==> src/rtl/iir_coeff_loader_pkg.sv <==
// Shared types for the IIR coefficient loader: FSM state encoding and defaults.
package iir_coeff_loader_pkg;

    localparam int COEFF_WIDTH_DEF = 16;
    localparam int N_DEF           = 4;

    typedef enum logic [1:0] {
        ST_IDLE    = 2'd0,
        ST_LOAD    = 2'd1,
        ST_DRAIN   = 2'd2,
        ST_PENDING = 2'd3
    } state_e;

endpackage

==> src/rtl/iir_coeff_loader_bank.sv <==
// Shadow coefficient bank with indexed write, plus the active bank that iir_fb reads.
module iir_coeff_loader_bank #(
    parameter int COEFF_WIDTH = 16,
    parameter int N           = 4,
    parameter int IDX_W       = $clog2(N)
) (
    input  logic                     clk,
    input  logic                     rst,
    input  logic                     wr_en_i,
    input  logic [IDX_W-1:0]         wr_idx_i,
    input  logic [COEFF_WIDTH-1:0]   wr_data_i,
    input  logic                     commit_i,
    output logic [COEFF_WIDTH*N-1:0] active_o
);

    logic [COEFF_WIDTH*N-1:0] shadow_q;
    logic [COEFF_WIDTH*N-1:0] active_q;

    always_ff @(posedge clk) begin
        if (rst) begin
            shadow_q <= '0;
            active_q <= '0;
        end else begin
            for (int t = 0; t < N; t++) begin
                if (wr_en_i && (wr_idx_i == IDX_W'(t))) begin
                    shadow_q[COEFF_WIDTH*t +: COEFF_WIDTH] <= wr_data_i;
                end
            end
            // Whole-bank copy so the filter never sees a partially updated set.
            if (commit_i) begin
                active_q <= shadow_q;
            end
        end
    end

    assign active_o = active_q;

endmodule

==> src/rtl/iir_coeff_loader.sv <==
// Serial b-coefficient loader for iir_fb: frames words into a shadow bank, commits on sample_stb.
module iir_coeff_loader
    import iir_coeff_loader_pkg::*;
#(
    parameter int COEFF_WIDTH = COEFF_WIDTH_DEF,
    parameter int N           = N_DEF
) (
    input  logic                     clk,
    input  logic                     rst,
    input  logic                     wr_valid,
    output logic                     wr_ready,
    input  logic [COEFF_WIDTH-1:0]   wr_data,
    input  logic                     wr_last,
    input  logic                     cfg_abort,
    input  logic                     sample_stb,
    input  logic                     err_clr,
    output logic [COEFF_WIDTH*N-1:0] packed_coeffs,
    output logic                     commit_done,
    output logic                     err_len,
    output logic                     busy
);

    localparam int IDX_W = $clog2(N);

    state_e           state_q, state_d;
    logic [IDX_W-1:0] idx_q, idx_d;
    logic             err_q, err_d;
    logic             done_q;

    logic             accept;
    logic             last_slot;
    logic             err_set;
    logic             bank_wr_en;
    logic [IDX_W-1:0] bank_wr_idx;
    logic             commit;

    assign accept    = wr_valid && wr_ready && !cfg_abort;
    assign last_slot = (idx_q == IDX_W'(N - 1));

    always_ff @(posedge clk) begin
        if (rst) begin
            state_q <= ST_IDLE;
            idx_q   <= '0;
            err_q   <= 1'b0;
            done_q  <= 1'b0;
        end else begin
            state_q <= state_d;
            idx_q   <= idx_d;
            err_q   <= err_d;
            done_q  <= commit;
        end
    end

    always_comb begin
        state_d = state_q;
        idx_d   = idx_q;
        err_set = 1'b0;
        if (cfg_abort) begin
            state_d = ST_IDLE;
            idx_d   = '0;
        end else begin
            unique case (state_q)
                ST_IDLE: begin
                    if (accept) begin
                        if (wr_last) begin
                            err_set = 1'b1;
                            idx_d   = '0;
                        end else begin
                            state_d = ST_LOAD;
                            idx_d   = IDX_W'(1);
                        end
                    end
                end
                ST_LOAD: begin
                    if (accept) begin
                        if (!last_slot) begin
                            if (wr_last) begin
                                err_set = 1'b1;
                                state_d = ST_IDLE;
                                idx_d   = '0;
                            end else begin
                                idx_d = idx_q + IDX_W'(1);
                            end
                        end else begin
                            idx_d = '0;
                            if (wr_last) begin
                                state_d = ST_PENDING;
                            end else begin
                                err_set = 1'b1;
                                state_d = ST_DRAIN;
                            end
                        end
                    end
                end
                ST_DRAIN: begin
                    if (accept && wr_last) begin
                        state_d = ST_IDLE;
                    end
                end
                ST_PENDING: begin
                    if (sample_stb) begin
                        state_d = ST_IDLE;
                    end
                end
                default: begin
                    state_d = ST_IDLE;
                    idx_d   = '0;
                end
            endcase
        end
        // A new error wins over a clear arriving in the same cycle.
        err_d = err_set ? 1'b1 : (err_clr ? 1'b0 : err_q);
    end

    always_comb begin
        wr_ready    = (state_q != ST_PENDING);
        busy        = (state_q != ST_IDLE);
        bank_wr_en  = accept && ((state_q == ST_IDLE) || (state_q == ST_LOAD));
        bank_wr_idx = (state_q == ST_IDLE) ? '0 : idx_q;
        commit      = (state_q == ST_PENDING) && sample_stb && !cfg_abort;
    end

    iir_coeff_loader_bank #(
        .COEFF_WIDTH (COEFF_WIDTH),
        .N           (N),
        .IDX_W       (IDX_W)
    ) u_bank (
        .clk       (clk),
        .rst       (rst),
        .wr_en_i   (bank_wr_en),
        .wr_idx_i  (bank_wr_idx),
        .wr_data_i (wr_data),
        .commit_i  (commit),
        .active_o  (packed_coeffs)
    );

    assign commit_done = done_q;
    assign err_len     = err_q;

endmodule
==> config.mk <==
export PLATFORM = ihp-sg13g2
export DESIGN_NAME = iir_coeff_loader
export DESIGN_NICKNAME = d
export VERILOG_FILES = /design/src/rtl/iir_coeff_loader_pkg.sv /design/src/rtl/iir_coeff_loader_bank.sv /design/src/rtl/iir_coeff_loader.sv
export SDC_FILE = /design/constraint.sdc
export NUM_CORES = 1
export LEC_CHECK = 0
export BUFFER_PORTS_ARGS = -buffer_cell sg13g2_buf_4
export CAP_MARGIN = 20
export CORE_MARGIN = 24
export CORE_UTILIZATION = 45
export DETAILED_ROUTE_END_ITERATION = 6
export GPL_TIMING_DRIVEN = 0
export PLACE_DENSITY = 0.77
export SLEW_MARGIN = 0
export SYNTH_ARGS = -nofsm -noshare
export SYNTH_HDL_FRONTEND = slang
export SYNTH_SLANG_ARGS = --single-unit
==> constraint.sdc <==
create_clock -name clk -period 1.67 [get_ports clk]
set_input_delay 0.2505 -clock clk [delete_from_list [all_inputs] [get_ports clk]]
set_output_delay 0.2505 -clock clk [all_outputs]
set_load 0.03 [all_outputs]
---- Word-level counts from Yosys, hierarchy flattened ----
Index checks and enable logic that the tools add are counted.
cells by class
  eq/ne operators ......................... 14
  reductions and logical operators ........ 20
  $add $sub $neg .......................... 1
  muxes and demuxes ....................... 25
operators with widths
  operator             count
  $mux 2               12
  $ne 2x2->1 const B   6
  $eq 2x2->1 const B   5
  $logic_and 1x1->1    10
  $mux 1               10
  $pmux 2 s4           1
  $reduce_and 6->1     1
  $reduce_bool 2->1    3
  $eq 2x1->1 const B   2
  $logic_not 2->1      2
  $pmux 2 s2           1
  $ne 3x3->1 const B   1
  $reduce_and 3->1     1
  $add 2x1->2 const B  1
  $pmux 1 s2           1
  $reduce_or 2->1      1
  $logic_not 1->1      1
  $logic_or 1x1->1     1
word-level totals
  output and inout port bits .............. 68
  input bits .............................. 23
  word-level logic and storage cells ...... 69
  flip-flop bits (word level) ............. 134

---- Depth between registers and ports, before layout ----
Gate-level depths: netlist of run 1.
  depth in word-level cells ............... 7
  depth in mapped cells ................... 8
  depth with buffers taken out ............ 4

---- Hierarchy ----
Synthesis of run 1 repeated with hierarchy kept, for this count alone.
unflattened totals
  cell total of the unflattened synthesis .. 581
  area, all modules ....................... 11,078.7 um^2
by module, submodules not included
  module                 cells an instance  area each (um^2)  sequential area each (um^2)  instances
  iir_coeff_loader_bank  532                10,387.4          6,270.6                      1
  iir_coeff_loader       49                 691.2             293.9                        1

---- Least setup slack after synthesis of run 1 ----
OpenSTA, ideal clock, no wires.
  path type ............................... reg-to-reg
  start point ............................. register state_q[0]
  end point ............................... register u_bank.active_q[50], in the netlist u_bank.active_o[50]
  path buffers ............................ 4
  slack ................................... 0.519 ns
  period minus slack after synthesis ...... 1.151 ns
  stages on the path, launching flop included .. 9
  arrival time ............................ 1.024 ns
  library setup time ...................... 0.127 ns
  required time ........................... 1.543 ns
  path through ............................ dfrbpq_1 > buf_16 > nand2_1 > or3_1 > buf_1 > buf_2 > buf_2 > nand2_1 > a21oi_1
between the ends
  cells in the longest elaborated chain, start to end .. 3
ends and longest elaborated chain
  item                            RTL line                     RTL
  start, declared                 iir_coeff_loader.sv:25       state_e state_q, state_d;
  start signal, assigned          iir_coeff_loader.sv:47       state_q <= state_d;
  $eq 2x2->1                      iir_coeff_loader.sv:120      commit = (state_q == ST_PENDING) && sample_stb && !cfg_abort;
  $logic_and 1x1->1 (2 in a row)  iir_coeff_loader.sv:120
  end signal, assigned            iir_coeff_loader_bank.sv:31  active_q <= shadow_q;
  end, declared                   iir_coeff_loader_bank.sv:17  logic [COEFF_WIDTH*N-1:0] active_q;
No other way between the ends.
A chain may end at the register's enable or synchronous reset.

---- Final worst setup path of run 1 ----
  start point ............................. register state_q[0]
  end point ............................... register u_bank.active_q[37], in the netlist u_bank.active_o[37]
Same word-level chain as after synthesis.

==> flow_summary.ini, run 1 <==
[status]
status = finished with violations
violations = max-fanout violations

[clocking]
cts_buffers = 49
cts_buffer_depth = 3
holdBufCountCts = 0
htreeDepth = 5
cts_tree = built
clk_pin_slew_ns = 0.03
clock_latency_ns = 0.37
clock-sinks = 134
cts_root_buffer = buf_8

[pwr]
power_uw = 8580
power_density_nw_per_um2 = 585
leakagePower_uw = 0.593
vdd_drop_max_mv = 11.5

[logic_synthesis]
ys_types = 29
synth_seq_area_share_pct = 62.2
yosys_warnings = 1
avgSynthCellArea_um2 = 17.4
synth_area_um2 = 10600
syn_inst = 608
synth_seq_cells = 134

[flow_run]
maxCapViolations = 0

[worst_setup_path]
r2r_start = state_q[0]
reg2reg_to = u_bank.active_o[37]
setup.worst_path.end = u_bank.active_o[37]
cp_max_fo = 8
worstSetupStartpoint = state_q[0]
ff2ff_path_depth = 10
reg2reg_slack_ns = 0.13
critPathLaunchType = register
required_ns = 1.90
worst_setup_path_end_kind = register
cp_data_arrival_time_ns = 1.77
critPathKind = register to register

[cells_and_area]
drive_gt1_share_pct = 19.8
fillers = 1112
nets = 945
n_antenna_cell = 0
multi_input_area_um2 = 3520
area_growth_syn_to_layout_pct = 39.0
final_common_cell = nand2_1
final_cell_mix = nand2_1 (227), dfrbpq_1 (134), tiehi (134)
fin_cells = 926
regArea_um2 = 6560

[die]
core.rowCount = 39
taps = 0
die_area_um2 = 40500
die_h_um = 201
io_pins = 91
initial_core_util_pct = 46.8
core_um2 = 22600
die_x_um = 201

[placed_design]
dp.cells = 869
dp_hpwl_um = 18600
io_buffers = 89
gp_congestion = 0.495

[grt]
grt_pass1_wl_um = 36600
grt_usage_pct = 8.22
grt_pass1_vias = 5202
antenna_found_initial = 0
grt_remaining_overflow = 0
grt_max_degree = 17

[timing]
setup_tns_ns = 0
maxSlewHeadroom_pct = 89.0
max_freq_ghz = 0.648
hold_violations = 0
post-route-period-util_pct = 92.4
skew_ns = 0.00584
timing.final.crit_period_ns = 1.54
tightest_slew_ns = 0.277
grt_setup_unrepaired = no
slew_violations = 0
finalSetupViolations = 0
drv_fanout = 1
hold_slack_ns = 0.0708

[drt]
drtPass1Iterations = 4
wl_per_cell_um = 25.9
drt_iter0_markers = 317
vias = 4880
routed_wl_um = 24000
viasPerCell = 5.27
postRouteAntennaNets = 0
drc = 0

[hold_path]
min_path_type = input port to register
hold_path_depth = 3
==> power by group <==
part	switching, uW	total (uW)	internal [uW]
registers	6.99	4380	4370
logic	129	182	53.8
clock network	1170	4020	2850
total	1310	8580	7270
==> worst min path at each step <==
stage                              startpoint                   to  slack [ns]
final                              wr_data[4]  u_bank.shadow_q[20]        0.07
after global placement    u_bank.shadow_q[38]  u_bank.active_o[38]        0.28
after CTS                         wr_data[15]  u_bank.shadow_q[47]        0.05
after detailed placement  u_bank.shadow_q[40]  u_bank.active_o[40]        0.28
after floorplan            u_bank.shadow_q[0]   u_bank.active_o[0]        0.27
after global routing               wr_data[4]  u_bank.shadow_q[20]        0.04
==> metrics by stage <==
step / util, % / setup slack (ns) / instance area [um2]
final: 65.0 / 0.127 / 14700
after CTS: 64.9 / 0.00492 / 14600
after global placement: 56.8 / 0.374 / 12800
after floorplan: - / 0.519 / 11500
after global routing: 65.0 / 0.00136 / 14700
after detailed placement: 58.0 / -0.117 / 13100
==> flip-flops by register name, indices dropped and copies added, names as in the netlist <==
name,count
err_len,1
u_bank.shadow_q,64
commit_done,1
idx_q,2
state_q,2
u_bank.active_o,64
==> layer usage <==
layer	up-vias	routed length, um	track usage [%]
Metal2	2166	11900	20.3
Metal1	2587	-	-
Metal5	-	27	0
Metal3	124	10800	13.3
Metal4	3	1220	0
==> kinds of logic after synthesis <==
kind of cell	synth area share, %
and+or+nand+nor	21.1
AOI/OAI and AO/OA	12.1
DFF	62.2
buffers and inverters	4.42
xor gates and xnor gates	0.137
other	0.0687
==> worst max-delay path, cell delays in order, from the launching register on <==
cell      delay [ns]
dfrbpq_1        0.21
buf_16          0.09
buf_2           0.11
nand2_1         0.11
nor3_1          0.10
buf_2           0.13
buf_2           0.16
buf_2           0.12
buf_1           0.16
nand2_1         0.11
a21oi_1         0.10
==> cells in the mapped netlist (all sizes together) <==
cell type  instances  area, um2
a21o               1       12.7
a21oi            134       1230
a22oi              1       10.8
and3               1       12.7
buf               44        445
dfrbpq           134       6560
inv                4       21.8
nand2            231       1690
nand2b            36        332
nand3              1       9.07
nand4              1       10.9
nor2               3       21.8
nor2b              2       18.1
nor3               4       50.8
nor4               2       32.7
o21ai              3       27.2
or2                1       9.07
or3                3       39.9
tiehi              1       7.26
xnor2              1       14.5
==> area by class of cell <==
class	instances	area share, %
flip-flops and latches	134	44.7
multi-input cells	425	24.0
repair buffers	130	11.0
clock buffers	49	10.3
tie cells	134	6.63
plain buffers	44	3.03
clock inverters	6	0.223
inverters	4	0.148
==> timing repair <==
item | in CTS | in global routing
gates cloned | 0 | 0
pin swaps | 0 | 1
endpoints found under the setup margin | 25 | 48
setup buffers | 0 | 2
gates resized for setup | 3 | 6
Note: power is estimated with default switching activity, not from simulation.
==> run 2, diff against run 1 <==
- PLACE_DENSITY: 0.77 -> 0.64
==> flow_summary.ini, run 2 (synthesized netlist as in run 1, its figures left out) <==
[clocking]
cts_root_buffer = buf_8
clock_latency_ns = 0.38
cts_buffer_depth = 3
cts_tree = built
clock-sinks = 134
cts_buffers = 49
clk_pin_slew_ns = 0.02
holdBufCountCts = 0
htreeDepth = 5

[drt]
wl_per_cell_um = 25.8
routed_wl_um = 23900
viasPerCell = 5.23
vias = 4839
drt_iter0_markers = 210
drtPass1Iterations = 4
postRouteAntennaNets = 0
drc = 0

[cells_and_area]
drive_gt1_share_pct = 19.7
nets = 944
final_cell_mix = nand2_1 (226), dfrbpq_1 (134), tiehi (134)
area_growth_syn_to_layout_pct = 39.0
final_common_cell = nand2_1
finish.utilization_pct = 65.0
n_antenna_cell = 0

[pwr]
vdd_drop_max_mv = 13.6
leakagePower_uw = 0.593
power_density_nw_per_um2 = 585
power_uw = 8590

[grt]
grt_remaining_overflow = 0
grt_pass1_vias = 5061
grt_max_degree = 17
grt_usage_pct = 8.20
antenna_found_initial = 0
grt_pass1_wl_um = 36000

[timing]
grt_setup_unrepaired = no
slew_violations = 0
hold_violations = 0
skew_ns = 0.0188
maxSlewHeadroom_pct = 90.2
tightest_slew_ns = 0.246
finalSetupViolations = 0
drv_fanout = 1
post-route-period-util_pct = 92.3
timing.final.crit_period_ns = 1.54
max_freq_ghz = 0.649

[worst_setup_path]
crit_slowest_cell = dfrbpq_1
worst_setup_path_end_kind = register
path_buf_inv = 6
max_stage_delay_ns = 0.21
critPathKind = register to register
critPathLaunchType = register
required_ns = 1.91
cp_max_fo = 8
path_delay_family = buffers and inverters
crit_chain = buf_16 -> buf_2 -> nand2_2 -> nor3_1 -> buf_2 -> buf_2 -> buf_2 -> buf_1 -> nand2_1 -> a21oi_1
crit_top_cell = buf_2
cp_data_arrival_time_ns = 1.78

[die]
die_area_um2 = 40500
initial_core_util_pct = 46.8
die_h_um = 201
taps = 0
die_x_um = 201
core.rowCount = 39
io_pins = 91
core_um2 = 22600

[placed_design]
io_buffers = 89
gp_congestion = 0.516
dp_hpwl_um = 18700

[status]
violations = max-fanout violations
status = finished with violations

[flow_run]
maxCapViolations = 0

[hold_path]
min_path_type = input port to register
-- run 2: report_power, final --
part	total (uW)	internal, uW	switching [uW]
logic	185	53.9	131
clock network	4020	2850	1170
registers	4380	4370	6.81
-- run 2: routing by layer --
| layer | part of all wire, % | wire [um] | vias up | global-route usage, % |
|---|---|---|---|---|
| Metal2 | 51 | 12200 | 2175 | 19.7 |
| Metal3 | 48 | 11400 | 75 | 13.7 |
| Metal5 | 0 | 0 | - | 0 |
| Metal4 | 1.4 | 341 | 0 | 0 |
| Metal1 | - | - | 2589 | - |
-- run 2: timing repair --
action / CTS / global route
gates resized for setup: 3 / 5
endpoints found under the hold margin: 0 / 0
setup buffers: 0 / 1
pin swaps: 1 / 1
endpoints found under the setup margin: 37 / 49
-- run 2: layout make-up --
cell class,instances,area [um2]
Clock buffer,49,1500
Tie cell,134,973
Inverter,4,21.8
Sequential cell,134,6560
Timing Repair Buffer,129,1610
Fill cell,1120,7890
Multi-Input combinational cell,425,3520
Clock inverter,6,32.7
Buffer,44,445
-- run 2: worst min-delay path: cells and delay by family --
kind / cells / cell delay [ns]
buf+inv: 1 / 0.07
compound gates: 1 / 0.05
simple gates: 1 / 0.04
-- run 2: worst paths after layout --
check                                    startpoint                  end  slack [ns]  depth (start not counted)
worst max-delay path                     state_q[0]  u_bank.active_o[16]        0.13                         10
worst min-delay path                     wr_data[0]  u_bank.shadow_q[32]        0.07                          3
worst max register to register           state_q[0]  u_bank.active_o[16]        0.13                         10
worst min register to register  u_bank.shadow_q[37]  u_bank.active_o[37]        0.29                          2
-- run 2: stage by stage --
| stage | setup TNS, ns | setup slack, ns | instance area (um2) | instances | hold WS [ns] |
|---|---|---|---|---|---|
| 2_1_floorplan | 0 | 0.519 | 11500 | 741 | 0.273 |
| 3_3_place_gp | 0 | 0.389 | 12800 | 830 | 0.284 |
| 3_5_place_dp | -2.85 | -0.145 | 13100 | 869 | 0.288 |
| 4_1_cts | 0 | 0.0192 | 14600 | 924 | 0.0627 |
| 5_1_grt | 0 | 0.0125 | 14700 | 925 | 0.0178 |
| 6_report | 0 | 0.128 | 14700 | 925 | 0.0708 |
